**config.mk**
```make
export PLATFORM = asap7
export DESIGN_NAME = micro_sequencer
export DESIGN_NICKNAME = d
export VERILOG_FILES = /design/src/rtl/micro_sequencer.sv
export SDC_FILE = /design/constraint.sdc
export NUM_CORES = 1
export LEC_CHECK = 0
export BUFFER_PORTS_ARGS = -buffer_cell BUFx2_ASAP7_75t_R
export CORE_MARGIN = 1.5
export CORE_UTILIZATION = 35
export CORNER = BC
export CTS_CLUSTER_SIZE = 24
export DETAILED_ROUTE_END_ITERATION = 7
export PLACE_DENSITY = 0.73
export SLEW_MARGIN = 20
export SYNTH_ARGS = -nofsm -noshare
export SYNTH_HDL_FRONTEND = slang
export SYNTH_SLANG_ARGS = --single-unit
```
**constraint.sdc**
```tcl
# times in ps, capacitances in fF
create_clock -name clk -period 170 [get_ports clk]
set_input_delay 25.5 -clock clk [delete_from_list [all_inputs] [get_ports clk]]
set_output_delay 25.5 -clock clk [all_outputs]
set_load 0.5 [all_outputs]
```
**src/rtl/micro_sequencer.sv**
```systemverilog
`default_nettype none
// ============================================================================
// Module   : micro_sequencer
// Purpose  : Microprogrammed control sequencer. Holds the micro-program
//            counter, addresses a synchronous microcode ROM and decodes each
//            36-bit microword into register-unit controls. Stalls on memory
//            handshakes and stops in HALT until reset.
// Ports    : clk, rst (async, active-high)
//            rom_addr (o,6)  / rom_data (i,36)  - synchronous microcode ROM
//            ir_dispatch (i,6), z_flag (i), mem_ready (i)
//            C_bus_ctrl_sig (o,10), select (o,4), PC/AC/RA/RB/RC_INC (o),
//            LDIR, mem_read, mem_write (o), alu_op (o,4), upc (o,6),
//            halted (o)
// Revision : 1.0 - initial release
// ============================================================================
module micro_sequencer #(
  parameter logic [5:0] FETCH_ADDR = 6'd0
) (
  input  logic        clk,
  input  logic        rst,
  output logic [5:0]  rom_addr,
  input  logic [35:0] rom_data,
  input  logic [5:0]  ir_dispatch,
  input  logic        z_flag,
  input  logic        mem_ready,
  output logic [9:0]  C_bus_ctrl_sig,
  output logic [3:0]  select,
  output logic        PC_INC,
  output logic        AC_INC,
  output logic        RA_INC,
  output logic        RB_INC,
  output logic        RC_INC,
  output logic        LDIR,
  output logic        mem_read,
  output logic        mem_write,
  output logic [3:0]  alu_op,
  output logic [5:0]  upc,
  output logic        halted
);

  typedef enum logic [1:0] {
    S_FILL = 2'd0,
    S_RUN  = 2'd1,
    S_WAIT = 2'd2,
    S_HALT = 2'd3
  } state_t;

  localparam logic [2:0] SEQ_NEXT     = 3'd0;
  localparam logic [2:0] SEQ_JUMP     = 3'd1;
  localparam logic [2:0] SEQ_DISPATCH = 3'd2;
  localparam logic [2:0] SEQ_BRZ      = 3'd3;
  localparam logic [2:0] SEQ_BRNZ     = 3'd4;
  localparam logic [2:0] SEQ_END      = 3'd5;
  localparam logic [2:0] SEQ_HALT     = 3'd6;

  state_t      state_q;
  logic [5:0]  upc_q;
  logic [5:0]  upc_d;
  logic [5:0]  upc_inc;

  // Microword fields
  logic [9:0]  f_cbus;
  logic [3:0]  f_sel;
  logic [4:0]  f_inc;
  logic        f_ldir;
  logic        f_mrd;
  logic        f_mwr;
  logic [3:0]  f_alu;
  logic [2:0]  f_seq;
  logic [5:0]  f_jaddr;
  logic        reserved_unused;

  logic        active;
  logic        stall;
  logic        fire;

  assign f_cbus          = rom_data[35:26];
  assign f_sel           = rom_data[25:22];
  assign f_inc           = rom_data[21:17];
  assign f_ldir          = rom_data[16];
  assign f_mrd           = rom_data[15];
  assign f_mwr           = rom_data[14];
  assign f_alu           = rom_data[13:10];
  assign reserved_unused = rom_data[9];
  assign f_seq           = rom_data[8:6];
  assign f_jaddr         = rom_data[5:0];

  // rom_data is only meaningful while executing (RUN or WAIT)
  assign active  = (state_q == S_RUN) || (state_q == S_WAIT);
  // mem_ready only matters when the microword actually requests memory
  assign stall   = active && (f_mrd || f_mwr) && !mem_ready;
  assign fire    = active && !stall;
  assign upc_inc = upc_q + 6'd1;   // natural 6-bit wrap 63 -> 0

  always_comb begin
    upc_d = upc_inc;
    case (f_seq)
      SEQ_NEXT:     upc_d = upc_inc;
      SEQ_JUMP:     upc_d = f_jaddr;
      SEQ_DISPATCH: upc_d = ir_dispatch;
      SEQ_BRZ:      upc_d = z_flag  ? f_jaddr : upc_inc;
      SEQ_BRNZ:     upc_d = !z_flag ? f_jaddr : upc_inc;
      SEQ_END:      upc_d = FETCH_ADDR;
      SEQ_HALT:     upc_d = upc_q;  // halting word keeps the ROM pointed at itself
      default:      upc_d = upc_inc;
    endcase
  end

  // ROM address: during a stall re-present the current word so rom_data
  // stays valid for the whole memory handshake.
  always_comb begin
    rom_addr = FETCH_ADDR;
    case (state_q)
      S_FILL:         rom_addr = FETCH_ADDR;
      S_HALT:         rom_addr = upc_q;
      S_RUN, S_WAIT:  rom_addr = stall ? upc_q : upc_d;
      default:        rom_addr = FETCH_ADDR;
    endcase
  end

  // Register-unit controls only fire on the completing cycle of a word;
  // memory strobes and ALU op are held for the whole handshake.
  assign C_bus_ctrl_sig = fire ? f_cbus : 10'd0;
  assign select         = fire ? f_sel  : 4'd0;
  assign PC_INC         = fire & f_inc[4];
  assign AC_INC         = fire & f_inc[3];
  assign RA_INC         = fire & f_inc[2];
  assign RB_INC         = fire & f_inc[1];
  assign RC_INC         = fire & f_inc[0];
  assign LDIR           = fire & f_ldir;
  assign mem_read       = active & f_mrd;
  assign mem_write      = active & f_mwr;
  assign alu_op         = active ? f_alu : 4'd0;
  assign upc            = upc_q;
  assign halted         = (state_q == S_HALT);

  always_ff @(posedge clk or posedge rst) begin
    if (rst) begin
      state_q <= S_FILL;
      upc_q   <= FETCH_ADDR;
    end else begin
      case (state_q)
        S_FILL: begin
          state_q <= S_RUN;
          upc_q   <= FETCH_ADDR;
        end
        S_RUN, S_WAIT: begin
          if (stall) begin
            state_q <= S_WAIT;
          end else if (f_seq == SEQ_HALT) begin
            state_q <= S_HALT;
          end else begin
            state_q <= S_RUN;
            upc_q   <= rom_addr;
          end
        end
        S_HALT: state_q <= S_HALT;
        default: state_q <= S_FILL;
      endcase
    end
  end

endmodule
`default_nettype wire
```
Word-level counts from Yosys, hierarchy flattened
Index checks and enable logic that the tools add are counted.
{"block": "classes", "add_sub_neg": 1, "eq_ne": 11, "mux": 14, "bitwise_logic": 8, "n_reduce_logical": 11}
{"op": "$pmux 6 s6", "n": 1}
{"op": "$mux 6", "n": 5}
{"op": "$pmux 6 s3", "n": 1}
{"op": "$pmux 6 s2", "n": 1}
{"op": "$mux 10", "n": 1}
{"op": "$eq 3x3->1 const B", "n": 3}
{"op": "$and 1x1->1", "n": 8}
{"op": "$mux 4", "n": 2}
{"op": "$add 6x1->6 const B", "n": 1}
{"op": "$eq 3x2->1 const B", "n": 2}
{"op": "$pmux 2 s3", "n": 1}
{"op": "$eq 2x2->1 const B", "n": 2}
{"op": "$mux 2", "n": 2}
{"op": "$ne 2x2->1 const B", "n": 2}
{"op": "$eq 3x1->1 const B", "n": 1}
{"op": "$logic_and 1x1->1", "n": 3}
{"op": "$reduce_and 3->1", "n": 1}
{"op": "$eq 2x1->1 const B", "n": 1}
{"op": "$logic_not 1->1", "n": 2}
{"op": "$logic_not 2->1", "n": 1}
{"op": "$logic_or 1x1->1", "n": 2}
{"op": "$reduce_bool 2->1", "n": 1}
{"op": "$reduce_or 2->1", "n": 1}
{"block": "totals", "register_bits": 8, "in_bits": 46, "output_inout_bits": 39, "word_cells": 47}

Depth between registers and ports, before layout
{"block": "logic_depth", "word_depth": 9, "mapped_depth": 6}

Worst setup path after synthesis
OpenSTA, ideal clock, no wires.
{"block": "synth_timing", "path_type": "reg-to-output", "start": "reg state_q[1]", "end": "out rom_addr[5]", "arrival_time_ps": 150.0, "required_ps": 144.5, "path_slack_ps": -5.5, "path_stages_with_launch": 7, "path_buffers": 2, "cell_sequence": "DFFASRHQNx1 > BUFx2 > INVx1 > MAJx2 > BUFx6f > AO221x1 > OA21x2"}
{"block": "synth_between", "elab_chain_cells": 6, "elab_cells_between_ends": 10}
{"element": "start: declaration", "line_no": "56", "source": "state_t state_q;"}
{"element": "start signal: assignment", "line_no": "139", "source": "state_q <= S_FILL;"}
{"element": "start signal: assignment", "line_no": "144", "source": "state_q <= S_RUN;"}
{"element": "start signal: assignment", "line_no": "149", "source": "state_q <= S_WAIT;"}
{"element": "$eq 2x1->1 / $eq 2x2->1 (equally long branches)", "line_no": "89, 113"}
{"element": "$logic_or 1x1->1", "line_no": "89", "source": "assign active = (state_q == S_RUN) || (state_q == S_WAIT);"}
{"element": "$logic_and 1x1->1 (2 in series)", "line_no": "91", "source": "assign stall = active && (f_mrd || f_mwr) && !mem_ready;"}
{"element": "$mux 6", "line_no": "116", "source": "S_RUN, S_WAIT: rom_addr = stall ? upc_q : upc_d;"}
{"element": "$pmux 6 s3 *", "line_no": "113", "source": "case (state_q)"}
{"element": "end: declaration", "line_no": "21", "source": "output logic [5:0] rom_addr,"}
Mark *: on every way between the ends. The rest lies on a longest branch, timed or not.

Final worst setup path
{"block": "layout_timing", "start": "reg upc_q[1] (netlist: upc[1])", "end": "out rom_addr[5]"}
{"block": "layout_between", "elab_chain_cells": 5, "elab_cells_between_ends": 6}
{"element": "start: declaration", "line_no": "57", "source": "logic [5:0] upc_q;"}
{"element": "start signal: assignment", "line_no": "154", "source": "upc_q <= rom_addr;"}
{"element": "$add 6x1->6 *", "line_no": "93", "source": "assign upc_inc = upc_q + 6'd1;"}
{"element": "$mux 6, on equally long branches", "line_no": "102, 101"}
{"element": "$pmux 6 s6 *", "line_no": "97", "source": "case (f_seq)"}
{"element": "$mux 6 *", "line_no": "116"}
{"element": "$pmux 6 s3 *", "line_no": "113"}
Marks and branches as above.

==> results_dict.tcl <==
set metrics [dict create \
    outcome "finished, violations left" \
    failed_checks "negative setup slack" \
    synth_comb_area_leader "compound AO/OA/AOI/OAI gates" \
    p_per_area_nw_per_um2 46700 \
    crit_required_ps 145 \
    layout.cells.non_filler 297 \
    netlist_instances 127 \
    start_kind "register" \
    remaining_drc_errors 0 \
    cpLargestDelayFamily "flip-flops" \
    critical_path_buf_inv_count 1 \
    dr_wl_cell_um 1.85 \
    grt_overflow_total 0 \
    cts_tree "done" \
    fmax_mhz 4650 \
    cp_cell_sequence "OR4x1 > OR2x2 > AO21x1 > AOI22x1 > OA21x2 > BUFx3" \
    worst_path_largest_cell_delay_ps 51 \
    antenna_left 0 \
    row_count 23 \
    period_share_pct 127 \
    synth-seq-area-share_pct 21.4 \
    synthesis.yosys.warnings 1 \
    clock_tree.htree_level_count 1 \
    number_of_global_route_vias_before_repair 1572 \
    clkLatencyLatePin_ps 28 \
    min-delay-path-class "in2async" \
    synth_compound_area_share_pct 34.3 \
    die-area_um2 87.7 \
    fin_worst_skew_ps 1.29 \
    cts_sinks 8 \
    num-fill-cells 217 \
    syn2layout_area_growth_pct 89.1 \
    n_antenna_cell 0 \
    setup_violations 34 \
    critical_path.max_fanout 4 \
    yosysUniqueCellTypes 24 \
    routed_wire_length_um 549 \
    dp_slack_ps -23.8 \
    core_area_um2 39.2 \
    multi_input_comb_area_um2 10.1 \
    actual_transition_at_the_worst_max_transition_pin_ps 51.1 \
    cts_root_buffer "BUFx2_ASAP7_75t_R" \
    drt_pre_antenna_iters 3 \
    synth.cell_area_um2 14.2 \
    synthFlopType "DFFASRHQNx1_ASAP7_75t_R" \
    global_route.usage.total_pct 7.21 \
    rsz0062_at_grt "yes" \
    cts-buffers-inserted 3 \
    layout_cell_share_with_drive_strength_beyond_1_pct 62.5 \
    fraction_of_synthesis_flops_using_an_asynchronous_set_or_reset_pin_pct 100 \
    synth.ff_latch_count 8 \
    die_height_um 9.36 \
    ioPinCount 85 \
    slew_violations 0 \
    finalWorstPathRequiredPeriod_ps 215 \
    timing.critical_path.slowest_stage_cell "DFFASRHQNx1_ASAP7_75t_R" \
    initial_core_util_pct 36.1 \
    syn-mean-instance-area_um2 0.112 \
    grt_max_degree 24 \
    synthAdderAreaFrac_pct 0.926 \
    setup.worst_path.end_class "output pin" \
    p_total_mw 1.25 \
    first_iter_violations 24 \
    clk_path_buf_depth 2 \
    worst_r2r_startpoint "upc[1]$_DFFE_PP0P_" \
    report.final.hold_viol_count 0 \
    cp_arrival_ps 190 \
    xor_xnor_share_of_the_synthesized_area_pct 1.13 \
    ctsHoldBuffers 0 \
    finish.instance_area_um2 26.8 \
    p_leak_nw 18.9 \
    setup_slack_ps -45.1 \
    tightest_slew_margin_relative_to_the_limit_pct 84.0 \
    timing.setup.tns_ps -961 \
    reg2reg_setup_slack_ps -5 \
    floorplan.die.width_um 9.36 \
    portBuffers 83 \
    timing.reg2reg.worst_path_depth 6 \
    post_synth_and_or_nand_nor_area_fraction_pct 32.3 \
    dp_hpwl_um 414 \
    dpl-instance-area_um2 23.5 \
    path_class "reg2out" \
    gp_routability_congestion 0.525 \
    dpl.cell_count 280 \
    number_of_nets_at_the_end_of_the_flow 299 \
    worstReg2RegEnd "upc[5]$_DFFE_PP0P_" \
    ff_latch_area_um2 3.03 \
    detailroute.via_count 1822 \
    clk_pin_slew_worst_paths_ps 11 \
    vias_per_cell 6.13 \
    drv_cap 0 \
    final_util_pct 68.3 \
    fin_hold_ws_ps 6.61 \
    first_pass_grt_wire_length_um 811 \
    vdd.ir_drop.worst_v 0.0131 \
]
-- final cells by class --
| type | count | share of cell area [%] |
|---|---|---|
| clock buffers | 3 | 0.816 |
| multi-input cells | 93 | 37.8 |
| repair buffers | 121 | 40.6 |
| well taps | 46 | 5.01 |
| inverters | 18 | 3.10 |
| tie cells | 8 | 1.31 |
| flip-flops and latches | 8 | 11.3 |
-- where the power goes --
part | total (mW) | internal, mW | leakage, nW | switching (mW)
Clock | 0.0480 | 0.0236 | 0.130 | 0.0243
Sequential | 0.145 | 0.111 | 0.915 | 0.0340
Combinational | 1.06 | 0.678 | 17.9 | 0.381
-- synth_stat cells (2+ instances only) --
| cell | number | area share, % |
|---|---|---|
| AOI22x1_ASAP7_75t_R | 4 | 4.1 |
| AND2x2_ASAP7_75t_R | 13 | 8.0 |
| NAND2x1_ASAP7_75t_R | 5 | 3.1 |
| INVx1_ASAP7_75t_R | 18 | 5.6 |
| AO31x2_ASAP7_75t_R | 2 | 3.3 |
| OR2x2_ASAP7_75t_R | 3 | 1.9 |
| NOR2x1_ASAP7_75t_R | 6 | 3.7 |
| DFFASRHQNx1_ASAP7_75t_R | 8 | 21 |
| AO22x1_ASAP7_75t_R | 2 | 1.9 |
| AO222x2_ASAP7_75t_R | 3 | 3.7 |
| AO21x1_ASAP7_75t_R | 9 | 5.6 |
| OA21x2_ASAP7_75t_R | 6 | 4.3 |
| AO221x1_ASAP7_75t_R | 2 | 2.1 |
| BUFx2_ASAP7_75t_R | 6 | 3.1 |
| AO32x1_ASAP7_75t_R | 10 | 8.2 |
| AND3x1_ASAP7_75t_R | 22 | 14 |
-- flip-flops by register name, summed over array words and instances, names as in the netlist --
signal and count:
upc 6, state_q 2
-- cell families (layout without fill, tap and decap cells) --
kind of cell,after synthesis,count (layout)
fa+ha+maj,1,1
flops,8,8
other cells,1,8
buf+inv,25,142
compound gates,39,39
simple gates,52,52
xor+xnor,1,1
-- placed cells by master (no fill, tap or decap) --
cell and instances:
TIEHIx1_ASAP7_75t_R 8, AO32x1_ASAP7_75t_R 10, AO31x2_ASAP7_75t_R 2, AND2x4_ASAP7_75t_R 7, OR2x2_ASAP7_75t_R 3, OR4x1_ASAP7_75t_R 1
OR3x1_ASAP7_75t_R 1, BUFx3_ASAP7_75t_R 56, BUFx12f_ASAP7_75t_R 2, AND4x1_ASAP7_75t_R 1, AOI22x1_ASAP7_75t_R 4, BUFx2_ASAP7_75t_R 54
AND2x2_ASAP7_75t_R 6, XOR2x2_ASAP7_75t_R 1, AO21x1_ASAP7_75t_R 9, AO222x2_ASAP7_75t_R 3, MAJx2_ASAP7_75t_R 1, BUFx6f_ASAP7_75t_R 12
INVx2_ASAP7_75t_R 3, OA21x2_ASAP7_75t_R 6, AND3x1_ASAP7_75t_R 22, AO22x1_ASAP7_75t_R 2, AO221x1_ASAP7_75t_R 2, INVx1_ASAP7_75t_R 15
DFFASRHQNx1_ASAP7_75t_R 8, AO221x2_ASAP7_75t_R 1, NOR2x1_ASAP7_75t_R 6, NAND2x1_ASAP7_75t_R 5
-- what timing repair did --
action | CTS | global route
setup endpoints to repair | 32 | 32
setup buffers | 7 | 5
cloned | 3 | 0
resized for setup | 52 | 11
endpoints found under the hold margin | 0 | 0
pin swaps | 33 | 6
-- layer usage --
layer	GRT usage (%)	up-vias	wire length [um]
M7	0	-	0
M5	2.27	0	13
M2	17.7	940	236
M6	0	0	0
M1	-	705	-
M3	12.2	162	211
M4	3.17	15	87
-- how the worst max path moves through the flow --
stage	start	end	cells after the start
6_report	upc[1]$_DFFE_PP0P_	rom_addr[5]	6
5_1_grt	upc[1]$_DFFE_PP0P_	rom_addr[5]	6
4_1_cts	upc[1]$_DFFE_PP0P_	rom_addr[5]	6
3_5_place_dp	rom_data[15]	rom_addr[5]	8
3_3_place_gp	rom_data[15]	rom_addr[5]	8
2_1_floorplan	upc[0]$_DFFE_PP0P_	rom_addr[5]	5
(Power assumes the default switching activity.)
